File: config.mk
export PLATFORM = ihp-sg13g2
export DESIGN_NAME = btn_deb_n_flat
export DESIGN_NICKNAME = d
export VERILOG_FILES = /design/src/rtl/btn_deb_n_if.sv /design/src/rtl/btn_deb_n.sv /design/src/flat_wrapper.sv
export SDC_FILE = /design/constraint.sdc
export NUM_CORES = 1
export LEC_CHECK = 0
export BUFFER_PORTS_ARGS = -buffer_cell sg13g2_buf_2
export CORE_MARGIN = 20
export CORE_UTILIZATION = 30
export CTS_CLUSTER_SIZE = 8
export DETAILED_ROUTE_END_ITERATION = 8
export SYNTH_ARGS = -nofsm -noshare
export SYNTH_HDL_FRONTEND = slang
export SYNTH_SLANG_ARGS = --single-unit
File: constraint.sdc
create_clock -name clk -period 1.8 [get_ports clk]
set_clock_uncertainty 0.2 [all_clocks]
set_input_delay 0.27 -clock clk [delete_from_list [all_inputs] [get_ports clk]]
set_output_delay 0.27 -clock clk [all_outputs]
set_load 0.02 [all_outputs]
File: src/rtl/btn_deb_n_if.sv
// Button debouncer bus: tick enable and raw levels in, debounced level and
// event pulses out. One bit per channel on every vector.
//   ce  : sampling tick enable, one clk wide
//   btn : raw asynchronous button levels, 1 = pressed
//   res : debounced level
//   en  : press pulse        rel : release pulse
//   lng : long-press pulse   rpt : auto-repeat pulse
// master = stimulus side, slave = debouncer side.
interface btn_deb_n_if #(
  parameter int unsigned N = 4
);
  logic         ce;
  logic [N-1:0] btn;
  logic [N-1:0] res;
  logic [N-1:0] en;
  logic [N-1:0] rel;
  logic [N-1:0] lng;
  logic [N-1:0] rpt;

  modport master (
    output ce, btn,
    input  res, en, rel, lng, rpt
  );

  modport slave (
    input  ce, btn,
    output res, en, rel, lng, rpt
  );
endinterface

File: src/rtl/btn_deb_n.sv
// N-channel button debouncer with press/release/long-press/auto-repeat events.
// Ports:
//   clk : system clock, all state on rising edge
//   rst : asynchronous active-high reset
//   bus : btn_deb_n_if.slave (ce, btn in; res, en, rel, lng, rpt out)
// Each channel: 2-flop synchroniser -> ce-paced debounce counter -> level res,
// then a small IDLE/PRESSED/HELD FSM timing long-press and repeat in ce ticks.
// Every output is a flop; channels share nothing but clk, rst and ce.
module btn_deb_n #(
  parameter int unsigned N          = 4,
  parameter int unsigned DEB_TICKS  = 4,
  parameter int unsigned LONG_TICKS = 16,
  parameter int unsigned RPT_TICKS  = 4
) (
  input  logic       clk,
  input  logic       rst,
  btn_deb_n_if.slave bus
);

  // One counter width covers every terminal count, so no count can wrap.
  localparam int unsigned MAX_DL    = (DEB_TICKS > LONG_TICKS) ? DEB_TICKS : LONG_TICKS;
  localparam int unsigned MAX_T     = (MAX_DL > RPT_TICKS) ? MAX_DL : RPT_TICKS;
  localparam int unsigned CW        = (MAX_T > 1) ? $clog2(MAX_T) : 1;
  localparam int unsigned DEB_LAST  = DEB_TICKS - 1;
  localparam int unsigned LONG_LAST = LONG_TICKS - 1;
  localparam int unsigned RPT_LAST  = (RPT_TICKS > 0) ? RPT_TICKS - 1 : 0;
  localparam bit          RPT_ON    = (RPT_TICKS > 0);

  typedef enum logic [1:0] {
    ST_IDLE    = 2'd0,
    ST_PRESSED = 2'd1,
    ST_HELD    = 2'd2
  } state_t;

  logic [N-1:0] res_v;
  logic [N-1:0] en_v;
  logic [N-1:0] rel_v;
  logic [N-1:0] lng_v;
  logic [N-1:0] rpt_v;

  for (genvar i = 0; i < N; i++) begin : g_ch
    logic          s1_q;
    logic          s2_q;
    logic          res_q;
    logic          res_d;
    logic [CW-1:0] dcnt_q;
    logic [CW-1:0] dcnt_d;
    logic          commit;
    logic          rise;
    logic          fall;
    state_t        state_q;
    state_t        state_d;
    logic [CW-1:0] hcnt_q;
    logic [CW-1:0] hcnt_d;
    logic          en_q;
    logic          rel_q;
    logic          lng_q;
    logic          lng_d;
    logic          rpt_q;
    logic          rpt_d;

    // Synchroniser runs every clk, independent of ce.
    always_ff @(posedge clk or posedge rst) begin
      if (rst) begin
        s1_q <= 1'b0;
        s2_q <= 1'b0;
      end else begin
        s1_q <= bus.btn[i];
        s2_q <= s1_q;
      end
    end

    // Debounce: count ce ticks of disagreement, clear on any agreement.
    always_comb begin
      res_d  = res_q;
      dcnt_d = dcnt_q;
      commit = 1'b0;
      if (s2_q == res_q) begin
        dcnt_d = '0;
      end else if (bus.ce) begin
        if (dcnt_q == CW'(DEB_LAST)) begin
          res_d  = s2_q;
          dcnt_d = '0;
          commit = 1'b1;
        end else begin
          dcnt_d = dcnt_q + CW'(1);
        end
      end
    end

    assign rise = commit & s2_q;
    assign fall = commit & ~s2_q;

    // Hold FSM next state; a committing release pre-empts lng/rpt on the same edge.
    always_comb begin
      state_d = state_q;
      hcnt_d  = hcnt_q;
      lng_d   = 1'b0;
      rpt_d   = 1'b0;
      case (state_q)
        ST_IDLE: begin
          if (rise) begin
            state_d = ST_PRESSED;
            hcnt_d  = '0;
          end
        end
        ST_PRESSED: begin
          if (fall) begin
            state_d = ST_IDLE;
            hcnt_d  = '0;
          end else if (bus.ce) begin
            if (hcnt_q == CW'(LONG_LAST)) begin
              lng_d   = 1'b1;
              hcnt_d  = '0;
              state_d = ST_HELD;
            end else begin
              hcnt_d = hcnt_q + CW'(1);
            end
          end
        end
        ST_HELD: begin
          if (fall) begin
            state_d = ST_IDLE;
            hcnt_d  = '0;
          end else if (bus.ce && RPT_ON) begin
            if (hcnt_q == CW'(RPT_LAST)) begin
              rpt_d  = 1'b1;
              hcnt_d = '0;
            end else begin
              hcnt_d = hcnt_q + CW'(1);
            end
          end
        end
        default: begin
          state_d = ST_IDLE;
          hcnt_d  = '0;
        end
      endcase
    end

    // State, counters and registered outputs.
    always_ff @(posedge clk or posedge rst) begin
      if (rst) begin
        res_q   <= 1'b0;
        dcnt_q  <= '0;
        state_q <= ST_IDLE;
        hcnt_q  <= '0;
        en_q    <= 1'b0;
        rel_q   <= 1'b0;
        lng_q   <= 1'b0;
        rpt_q   <= 1'b0;
      end else begin
        res_q   <= res_d;
        dcnt_q  <= dcnt_d;
        state_q <= state_d;
        hcnt_q  <= hcnt_d;
        en_q    <= rise;
        rel_q   <= fall;
        lng_q   <= lng_d;
        rpt_q   <= rpt_d;
      end
    end

    assign res_v[i] = res_q;
    assign en_v[i]  = en_q;
    assign rel_v[i] = rel_q;
    assign lng_v[i] = lng_q;
    assign rpt_v[i] = rpt_q;
  end

  assign bus.res = res_v;
  assign bus.en  = en_v;
  assign bus.rel = rel_v;
  assign bus.lng = lng_v;
  assign bus.rpt = rpt_v;

endmodule

File: src/flat_wrapper.sv
// flat-port wrapper written by rule: the top's interface ports become plain ports
module btn_deb_n_flat 
#(
  parameter int unsigned N          = 4,
  parameter int unsigned DEB_TICKS  = 4,
  parameter int unsigned LONG_TICKS = 16,
  parameter int unsigned RPT_TICKS  = 4
)
  (clk, rst, bus_ce, bus_btn, bus_res, bus_en, bus_rel, bus_lng, bus_rpt);
  btn_deb_n_if #(.N(N)) bus_i ();
  input  logic clk;
  input  logic rst;
  input wire logic [$bits(bus_i.ce)-1:0] bus_ce;
  input wire logic [$bits(bus_i.btn)-1:0] bus_btn;
  output wire logic [$bits(bus_i.res)-1:0] bus_res;
  output wire logic [$bits(bus_i.en)-1:0] bus_en;
  output wire logic [$bits(bus_i.rel)-1:0] bus_rel;
  output wire logic [$bits(bus_i.lng)-1:0] bus_lng;
  output wire logic [$bits(bus_i.rpt)-1:0] bus_rpt;
  assign bus_i.ce = bus_ce;
  assign bus_i.btn = bus_btn;
  assign bus_res = bus_i.res;
  assign bus_en = bus_i.en;
  assign bus_rel = bus_i.rel;
  assign bus_lng = bus_i.lng;
  assign bus_rpt = bus_i.rpt;
  btn_deb_n #(.N(N), .DEB_TICKS(DEB_TICKS), .LONG_TICKS(LONG_TICKS), .RPT_TICKS(RPT_TICKS)) u_core (.clk(clk), .rst(rst), .bus(bus_i));
endmodule
==> results of run 1 <==
cell usage after synthesis:
master	n
xor2_1	8
nor2_1	32
and2_1	7
a22oi_1	1
nand3b_1	4
o21ai_1	26
a21oi_1	19
or3_2	1
nor4_1	8
nor3_1	11
mux2_1	5
and3_1	5
nor4_2	4
nand4_1	3
xnor2_1	7
nand3_1	10
or4_1	1
nor2b_1	8
a21o_1	6
inv_1	10
buf_8	1
nand2b_1	30
or3_1	2
buf_1	24
nand2_1	26
a221oi_1	1
and4_1	1
or2_1	6
dfrbpq_1	68
sequential cells by signal (all words and copies together), names as in the netlist:
name / count
u_core.g_ch.dcnt_q: 16
u_core.g_ch.en_q: 4
u_core.g_ch.hcnt_q: 16
u_core.g_ch.lng_q: 4
u_core.g_ch.rel_q: 4
u_core.g_ch.res_q: 4
u_core.g_ch.rpt_q: 4
u_core.g_ch.s1_q: 4
u_core.g_ch.s2_q: 4
u_core.g_ch.state_q: 8
routing by layer:
layer / share of wire / GRT usage
Metal2: 0.54 / 0.0942
Metal3: 0.44 / 0.0641
Metal4: 0.016 / 0
Metal5: 0 / 0
final timing paths:
| path | cells past startpoint | slack (ns) | end |
|---|---|---|---|
| max in group asynchronous | 4 | 0.88 | u_core.g_ch[2].s2_q |
| max reg2reg | 5 | 0.36 | u_core.g_ch[2].hcnt_q[2] |
| max | 5 | 0.36 | u_core.g_ch[2].hcnt_q[2] |
| min in group asynchronous | 2 | 0.05 | u_core.g_ch[0].dcnt_q[3] |
| min reg2reg | 1 | 0.09 | u_core.g_ch[3].state_q[0] |
| min | 3 | 0.03 | u_core.g_ch[2].dcnt_q[0] |
per-stage QoR:
| step | power [uW] | hold slack (ns) | utilization |
|---|---|---|---|
| 4_1_cts | 5180 | 0.0225 | 0.370 |
| 3_5_place_dp | 3260 | -0.0134 | 0.321 |
| 2_1_floorplan | 3100 | -0.0164 | - |
| 6_report | 5140 | 0.0258 | 0.370 |
| 5_1_grt | 5340 | 0.0208 | 0.370 |
| 3_3_place_gp | 3240 | -0.0157 | 0.321 |
what timing repair did:
action | 4_1_cts | 5_1_grt
hold buffers | 8 | 0
setup buffers | 0 | 0
endpoints found under the hold margin | 8 | 0
power breakdown:
| group | switching (uW) | internal [uW] |
|---|---|---|
| logic | 331 | 303 |
| clock network | 535 | 1350 |
| registers | 188 | 2430 |
| total | 1050 | 4080 |
worst register-to-register path: cells and delay by family (launching register included):
kind | cells | stage delay, ns
flops | 1 | 0.21
compound gates | 3 | 0.46
simple gates | 2 | 0.44
cells by family after synthesis:
family | synth area share
simple gates | 0.250
flops | 0.568
mux | 0.0155
buf+inv | 0.0430
compound gates | 0.0869
xor+xnor | 0.0371
final cells by class:
class                      instances  area share
inverter                          10     0.00801
clock inverter                    12     0.00931
sequential                        68       0.475
multi-input combinational        232       0.325
timing repair buffer              56      0.0760
clock buffer                      17       0.107
==> summary.md, run 1 <==
| Metric | Value |
|---|---|
| Run status | finished with violations |
| Failing checks | max-fanout violations |
| Register bit total from synthesis | a little under 70 |
| IO buf count | 26 |
| Worst path cell trace | nand3_1 -> nor4_1 -> o21ai_1 -> a21o_1 -> a21o_1 |
| Reg area | about 3300 um2 |
| Crit path capture type | register |
| Power per Cell Area | between 700 and 800 nW/um2 |
| Vias in the first global route | around 2400 |
| Synth top area share | 0.568 |
| Share of cells above drive strength 1 | 0.134 |
| Metal2 WL | ~4700 um |
| Metal3 WL | about 3800 um |
| Layout net count | roughly 390 |
| Gpl congestion | between 0.4 and 0.5 |
| Resize count post-CTS | 0 |
| Reg2reg start | u_core.g_ch[2].dcnt_q[0] |
| Max-fanout violation count | 1 |
| Drt first pass iters | 4 |
| Metal4 wire len | 143 um |
| Routed WL | about 8700 um |
| Synth area leaders | dfrbpq_1 57%, nand2b_1 4.6%, o21ai_1 4.0% |
| Hold crit path type | in -> reg |
| LEAKAGE | about 0.79 uW |
| Num rows | 36 |
| Leading cell type in the layout, fill and taps excluded | dfrbpq_1 |
| Initial antenna violation count | 0 |
| RSZ-0062 raised after global routing | false |
| CTS tree | done |
| Mean Syn Cell Area | around 18 um2 |
| Design Area, Final | between 7000 and 8000 um2 |
| Most frequent cells in the layout | 68 x dfrbpq_1, 32 x nor2_1, 30 x nand2b_1, 30 x buf_2 |
| Crit start category | register |
| Final-report hold violation count | 0 |
| Total number of vias | 2400 |
| Crit path max-delay family | compound AO/OA/AOI/OAI gates |
| Setup TNS | 0 ns |
| Syn_nets | approximately 340 |
| Area of the multi-input gates | roughly 2300 um2 |
| Drt wl/cell | 22.0 um |
| Kind of critical path | reg -> reg |
| Synthesized area | around 5900 um2 |
| Netlist cell types | 29 |
| Largest net degree at the start of global routing | 17 |
| Max-slew headroom | 0.876 |
| Final WS setup | 0.362 ns |
| Hold Path Origin | bus_ce |
| Crit share post-route | 0.799 |
| Starting Density | 0.310 |
| Full die area | about 32000 um2 |
| DR DRC count | 0 |
| Mapped Cells | 335 |
| Final setup fails | 0 |
| Critical-path top delay cell | nor4_1 |
| Seq/Total Area, Yosys | 0.568 |
| Tap Cells | 0 |
| FMAX | between 600 and 700 MHz |
| Clk Latency, worst-skew pair | ~0.29 ns |
| CTS Buffer Depth | 2 |
| Fillcell total | roughly 1200 |
| First-pass GRT wire length | roughly 14000 um |
| Synth Warn # | 1 |
| CP arrival | approximately 1.4 ns |
| Yosys top cell by area | dfrbpq_1 |
| Area of the core | between 15000 and 20000 um2 |
| CP max stage delay | 0.25 ns |
| Buffers & Inverters on Critical Path | 0 |
| Vias per cell | just over 6 |
| Die Wd | between 150 and 200 um |
| Worst-Margin Slew | roughly 0.31 ns |
| Dpl hpwl | between 6000 and 7000 um |
| Placed inst area | just over 6000 um2 |
| Global Route Usage Sum | 0.0388 |
| Critical path required time | 1.78 ns |
| H-tree Lvls | 4 |
| CTS Buf Count | 17 |
| Worst path most repeated cell | a21o_1 |
| Placed Cells | ~360 |
| Non-Filler Instances | ~400 |
| Root Driver | buf_8 |
| DRT iter0 DRCs | 91 |
| Crit-path max FO | 4 |
| Critical path origin | u_core.g_ch[2].dcnt_q[0] |
| Num Clock Sinks | 68 |
| Reg clk slew, reported paths | 0.03 ns |
| Setup slack at placement | between 0.15 and 0.2 ns |
| # diodes | 0 |
| Post-route ant nets | 0 |
| Area delta synth->final | 19.6% |
| Fin crit period | about 1.4 ns |
| Final global-route overflow total | 0 |
| Die Ht | roughly 180 um |
| VDD IR max | a little under 0.007 V |
| Final Max Tran Viols | 0 |
| Maxcap violations | 0 |
| IO Count | 27 |
No activity file was read; power rests on OpenSTA's default activity.
==> run 2: changes to the inputs <==
--- a/config.mk
+++ b/config.mk
@@ -5,6 +5,7 @@
 export SDC_FILE = /design/constraint.sdc
 export NUM_CORES = 1
 export LEC_CHECK = 0
+export ABC_AREA = 1
 export BUFFER_PORTS_ARGS = -buffer_cell sg13g2_buf_2
 export CORE_MARGIN = 20
 export CORE_UTILIZATION = 30
==> constraint.sdc (replaced) <==
create_clock -name clk -period 1.2 [get_ports clk]
set_clock_uncertainty 0.2 [all_clocks]
set_input_delay 0.18 -clock clk [delete_from_list [all_inputs] [get_ports clk]]
set_output_delay 0.18 -clock clk [all_outputs]
set_load 0.02 [all_outputs]
==> summary.md, run 2 <==
| Metric | Value |
|---|---|
| Syn_nets | 364 (+6.4%) |
| Routed WL | 8670 um (-0.24%) |
| Leading cell type in the layout, fill and taps excluded | dfrbpq_1 |
| CTS tree | done |
| Compound-Gate Fraction of Synth Area | 0.0443 (-0.0426) |
| Synth Warn # | 1 (unchanged) |
| Maxcap violations | 0 (unchanged) |
| Max-slew headroom | 0.923 (+0.0475) |
| Util after Layout | 0.380 (+0.00912) |
| Synth top cells by count | 68 x dfrbpq_1, 56 x nor2_1, 54 x nand2_1 |
| Reg2reg start | u_core.g_ch[2].dcnt_q[0] |
| Hold EP | u_core.g_ch[0].dcnt_q[0] |
| Reg clk slew, reported paths | 0.03 ns (about the same) |
| Reg2Reg Depth | 8 (+3) |
| Vias in the first global route | 2427 (+0.87%) |
| Synthesized area | 5690 um2 (-3.0%) |
| DRT iter0 DRCs | 54 (-41%) |
| FMAX | 868 MHz (+25%) |
| Synth top area share | 0.585 (+0.0176) |
| Area of the multi-input gates | 2050 um2 (-10%) |
| Most common cell in the netlist | dfrbpq_1 |
| Overall Power | 6070 uW (+18%) |
| Top Registers | u_core.g_ch.dcnt_q (16), u_core.g_ch.hcnt_q (16), u_core.g_ch.state_q (8) |
| Most used DFF post-synth | dfrbpq_1 |
| Final global-route overflow total | 0 (unchanged) |
| Main combinational cell family by area after synthesis | simple AND/OR/NAND/NOR gates |
| Layout net count | 447 (+14%) |
| First-pass GRT wire length | 13900 um (-2.3%) |
| Crit start category | register |
| Die Wd | 178 um (-1.2%) |
| Hold crit path type | in -> reg |
| Reg area | 3330 um2 (+0.11%) |
| IO Count | 27 (unchanged) |
| DR DRC count | 0 (unchanged) |
| Worst-Margin Slew | 0.193 ns (-0.119 ns) |
| Netlist cell types | 22 (-24%) |
| Worst path most repeated cell | nand2_2 |
| Share of cells above drive strength 1 | 0.209 (+0.0747) |
| Drt wl/cell | 19.3 um (-12%) |
| # diodes | 0 (unchanged) |
| IO buf count | 26 (unchanged) |
| Crit share post-route | 0.960 (+0.161) |
| Drt first pass iters | 4 (unchanged) |
| Post-route ant nets | 0 (unchanged) |
| Area delta synth->final | 21.2% |
| Mean Syn Cell Area | 15.9 um2 (-9.0%) |
| Critical path required time | 1.22 ns (-0.56 ns) |
| Full die area | 31600 um2 (-2.3%) |
| RSZ-0062 raised after global routing | true |
| FF-to-FF End | u_core.g_ch[2].hcnt_q[2] |
| Tap Cells | 0 (unchanged) |
| CP arrival | 1.17 ns (-0.24 ns) |
| Fin crit period | 1.15 ns (-0.286 ns) |
| Clk Latency, worst-skew pair | 0.34 ns (+0.05 ns) |
| Global Route Usage Sum | 0.0390 (+0.000245) |
| Metal3 WL | 3460 um (-9.8%) |
| Synth area leaders | dfrbpq_1 59%, nor2_1 7.1%, nand2_1 6.9% |
| Gpl congestion | 0.473 (-0.90%) |
| H-tree Lvls | 4 (unchanged) |
| Hold_ws | 0.00543 ns (-0.0204 ns) |
| CTS Buf Count | 17 (unchanged) |
| LEAKAGE | 0.738 uW (-6.8%) |
| Num Clock Sinks | 68 (unchanged) |
| Most frequent cells in the layout | 66 x dfrbpq_1, 50 x nand2_1, 47 x inv_1, 47 x nor2_1, 38 x buf_1 |
| Largest net degree at the start of global routing | 17 (unchanged) |
| Die Ht | 178 um (-1.2%) |
| Mux contribution to synthesized area | 0 (-0.0155) |
| Root Driver | buf_4 |
| Failing checks | max-fanout violations |
| Crit-path max FO | 5 (+1) |
| Run status | finished with violations |
| Final Max Tran Viols | 0 (unchanged) |
| Starting Density | 0.313 (+0.00361) |
| Total number of vias | 2410 (+0.42%) |
| Worst path cell trace | nand2_2 -> nor2b_2 -> nand3_1 -> nand2_2 -> nand2_2 -> nor2_2 -> nand2_1 -> nand2_1 |
| Metal2 WL | 5090 um (+8.0%) |
| Fillcell total | 1151 (-2.3%) |
| Kind of critical path | reg -> reg |
| Worst R2R Setup Slack | 0.05 ns (-0.31 ns) |
| Power per Cell Area | 881 nW/um2 (+20%) |
| Final setup fails | 0 (unchanged) |
| Yosys top cell by area | dfrbpq_1 |
| VDD IR max | 0.00967 V (+41%) |
| Initial antenna violation count | 0 (unchanged) |
| Simple logic cell fraction of the synthesized area | 0.285 (+0.0351) |
| Mapped Cells | 357 (+6.6%) |
| Hold path depth | 4 (+1) |
| Metal4 wire len | 122 um (-15%) |
| Critical-path top delay cell | dfrbpq_1 |
| Area of the core | 18200 um2 (-4.1%) |
| Num rows | 35 (-2.8%) |
| Hold Path Origin | bus_ce |
| Register bit total from synthesis | 68 (unchanged) |
| Seq/Total Area, Yosys | 0.585 (+0.0176) |
| Area share of xor/xnor cells in the synthesized design | 0.0179 (-0.0193) |
| Final-report hold violation count | 0 (unchanged) |
| CTS Buffer Depth | 2 (unchanged) |
| Dpl hpwl | 6340 um (+0.36%) |
| Vias per cell | 5.36 (-12%) |
| CP max stage delay | 0.19 ns (-0.06 ns) |
| Crit path capture type | register |
| Max-fanout violation count | 1 (unchanged) |
| Setup TNS | 0 ns (unchanged) |
run 2: changes by cell type in the layout (fill, tap and decap cells not counted), moves of 16 or more:
cell	change
buf_1	+20
buf_16	-16
nand2b_1	-28
nand2_1	+24
inv_1	+26
buf_8	+17
run 2: cell type report:
class | instances | share of cell area
Inverter | 39 | 0.0318
Timing Repair Buffer | 87 | 0.121
Clock inverter | 12 | 0.00947
Multi-Input combinational cell | 227 | 0.297
Sequential cell | 68 | 0.484
Clock buffer | 17 | 0.0568
run 2: worst max-delay path by stage:
stage	slack [ns]	to	start	depth (start not counted)
final	0.05	u_core.g_ch[2].hcnt_q[2]	u_core.g_ch[2].dcnt_q[0]	8
after global routing	-0.04	u_core.g_ch[2].hcnt_q[2]	u_core.g_ch[2].dcnt_q[0]	8
after CTS	0.04	u_core.g_ch[3].state_q[0]	u_core.g_ch[3].res_q	7
after detailed placement	-0.05	u_core.g_ch[0].hcnt_q[3]	bus_ce	8
after global placement	-0.03	u_core.g_ch[2].hcnt_q[3]	bus_ce	9
after floorplan	0.02	u_core.g_ch[0].dcnt_q[0]	rst	1
run 2: what timing repair did:
action                                  CTS  global route
endpoints found under the setup margin    0            19
hold buffers                             12             0
resized for setup                         0            21
setup buffers                             0             8
endpoints found under the hold margin    20             0
run 2: logic make-up (layout without fill, tap and decap cells):
logic type / Yosys count / count (layout)
AND/OR/NAND/NOR: 193 / 193
flip-flops: 68 / 68
buffers and inverters: 62 / 155
AO/OA/AOI/OAI: 27 / 27
XOR/XNOR: 7 / 7
run 2: report_power, final:
group | switching [uW] | internal, uW | total, uW
registers | 125 | 3440 | 3560
clock network | 630 | 1030 | 1660
logic | 469 | 376 | 845
run 2: worst max-delay path: cells and delay by family (launching register included):
family | cells | cell delay [ns]
simple gates | 8 | 0.64
flops | 1 | 0.19
run 2: through the flow:
step / instance area, um2 / setup slack [ns] / cells
finish: 6890 / 0.0481 / 450
global route: 6890 / -0.0414 / 450
CTS: 6760 / 0.0432 / 442
detailed placement: 6110 / -0.0524 / 401
global placement: 6110 / -0.0295 / 401
floorplan: 5690 / 0.0227 / 357
run 2: metal layers:
metal	part of all wire	GRT usage	vias up
Metal1	-	-	1351
Metal5	0	0	-
Metal4	0.014	0.000289	0
Metal3	0.40	0.0587	26
Metal2	0.59	0.102	1033
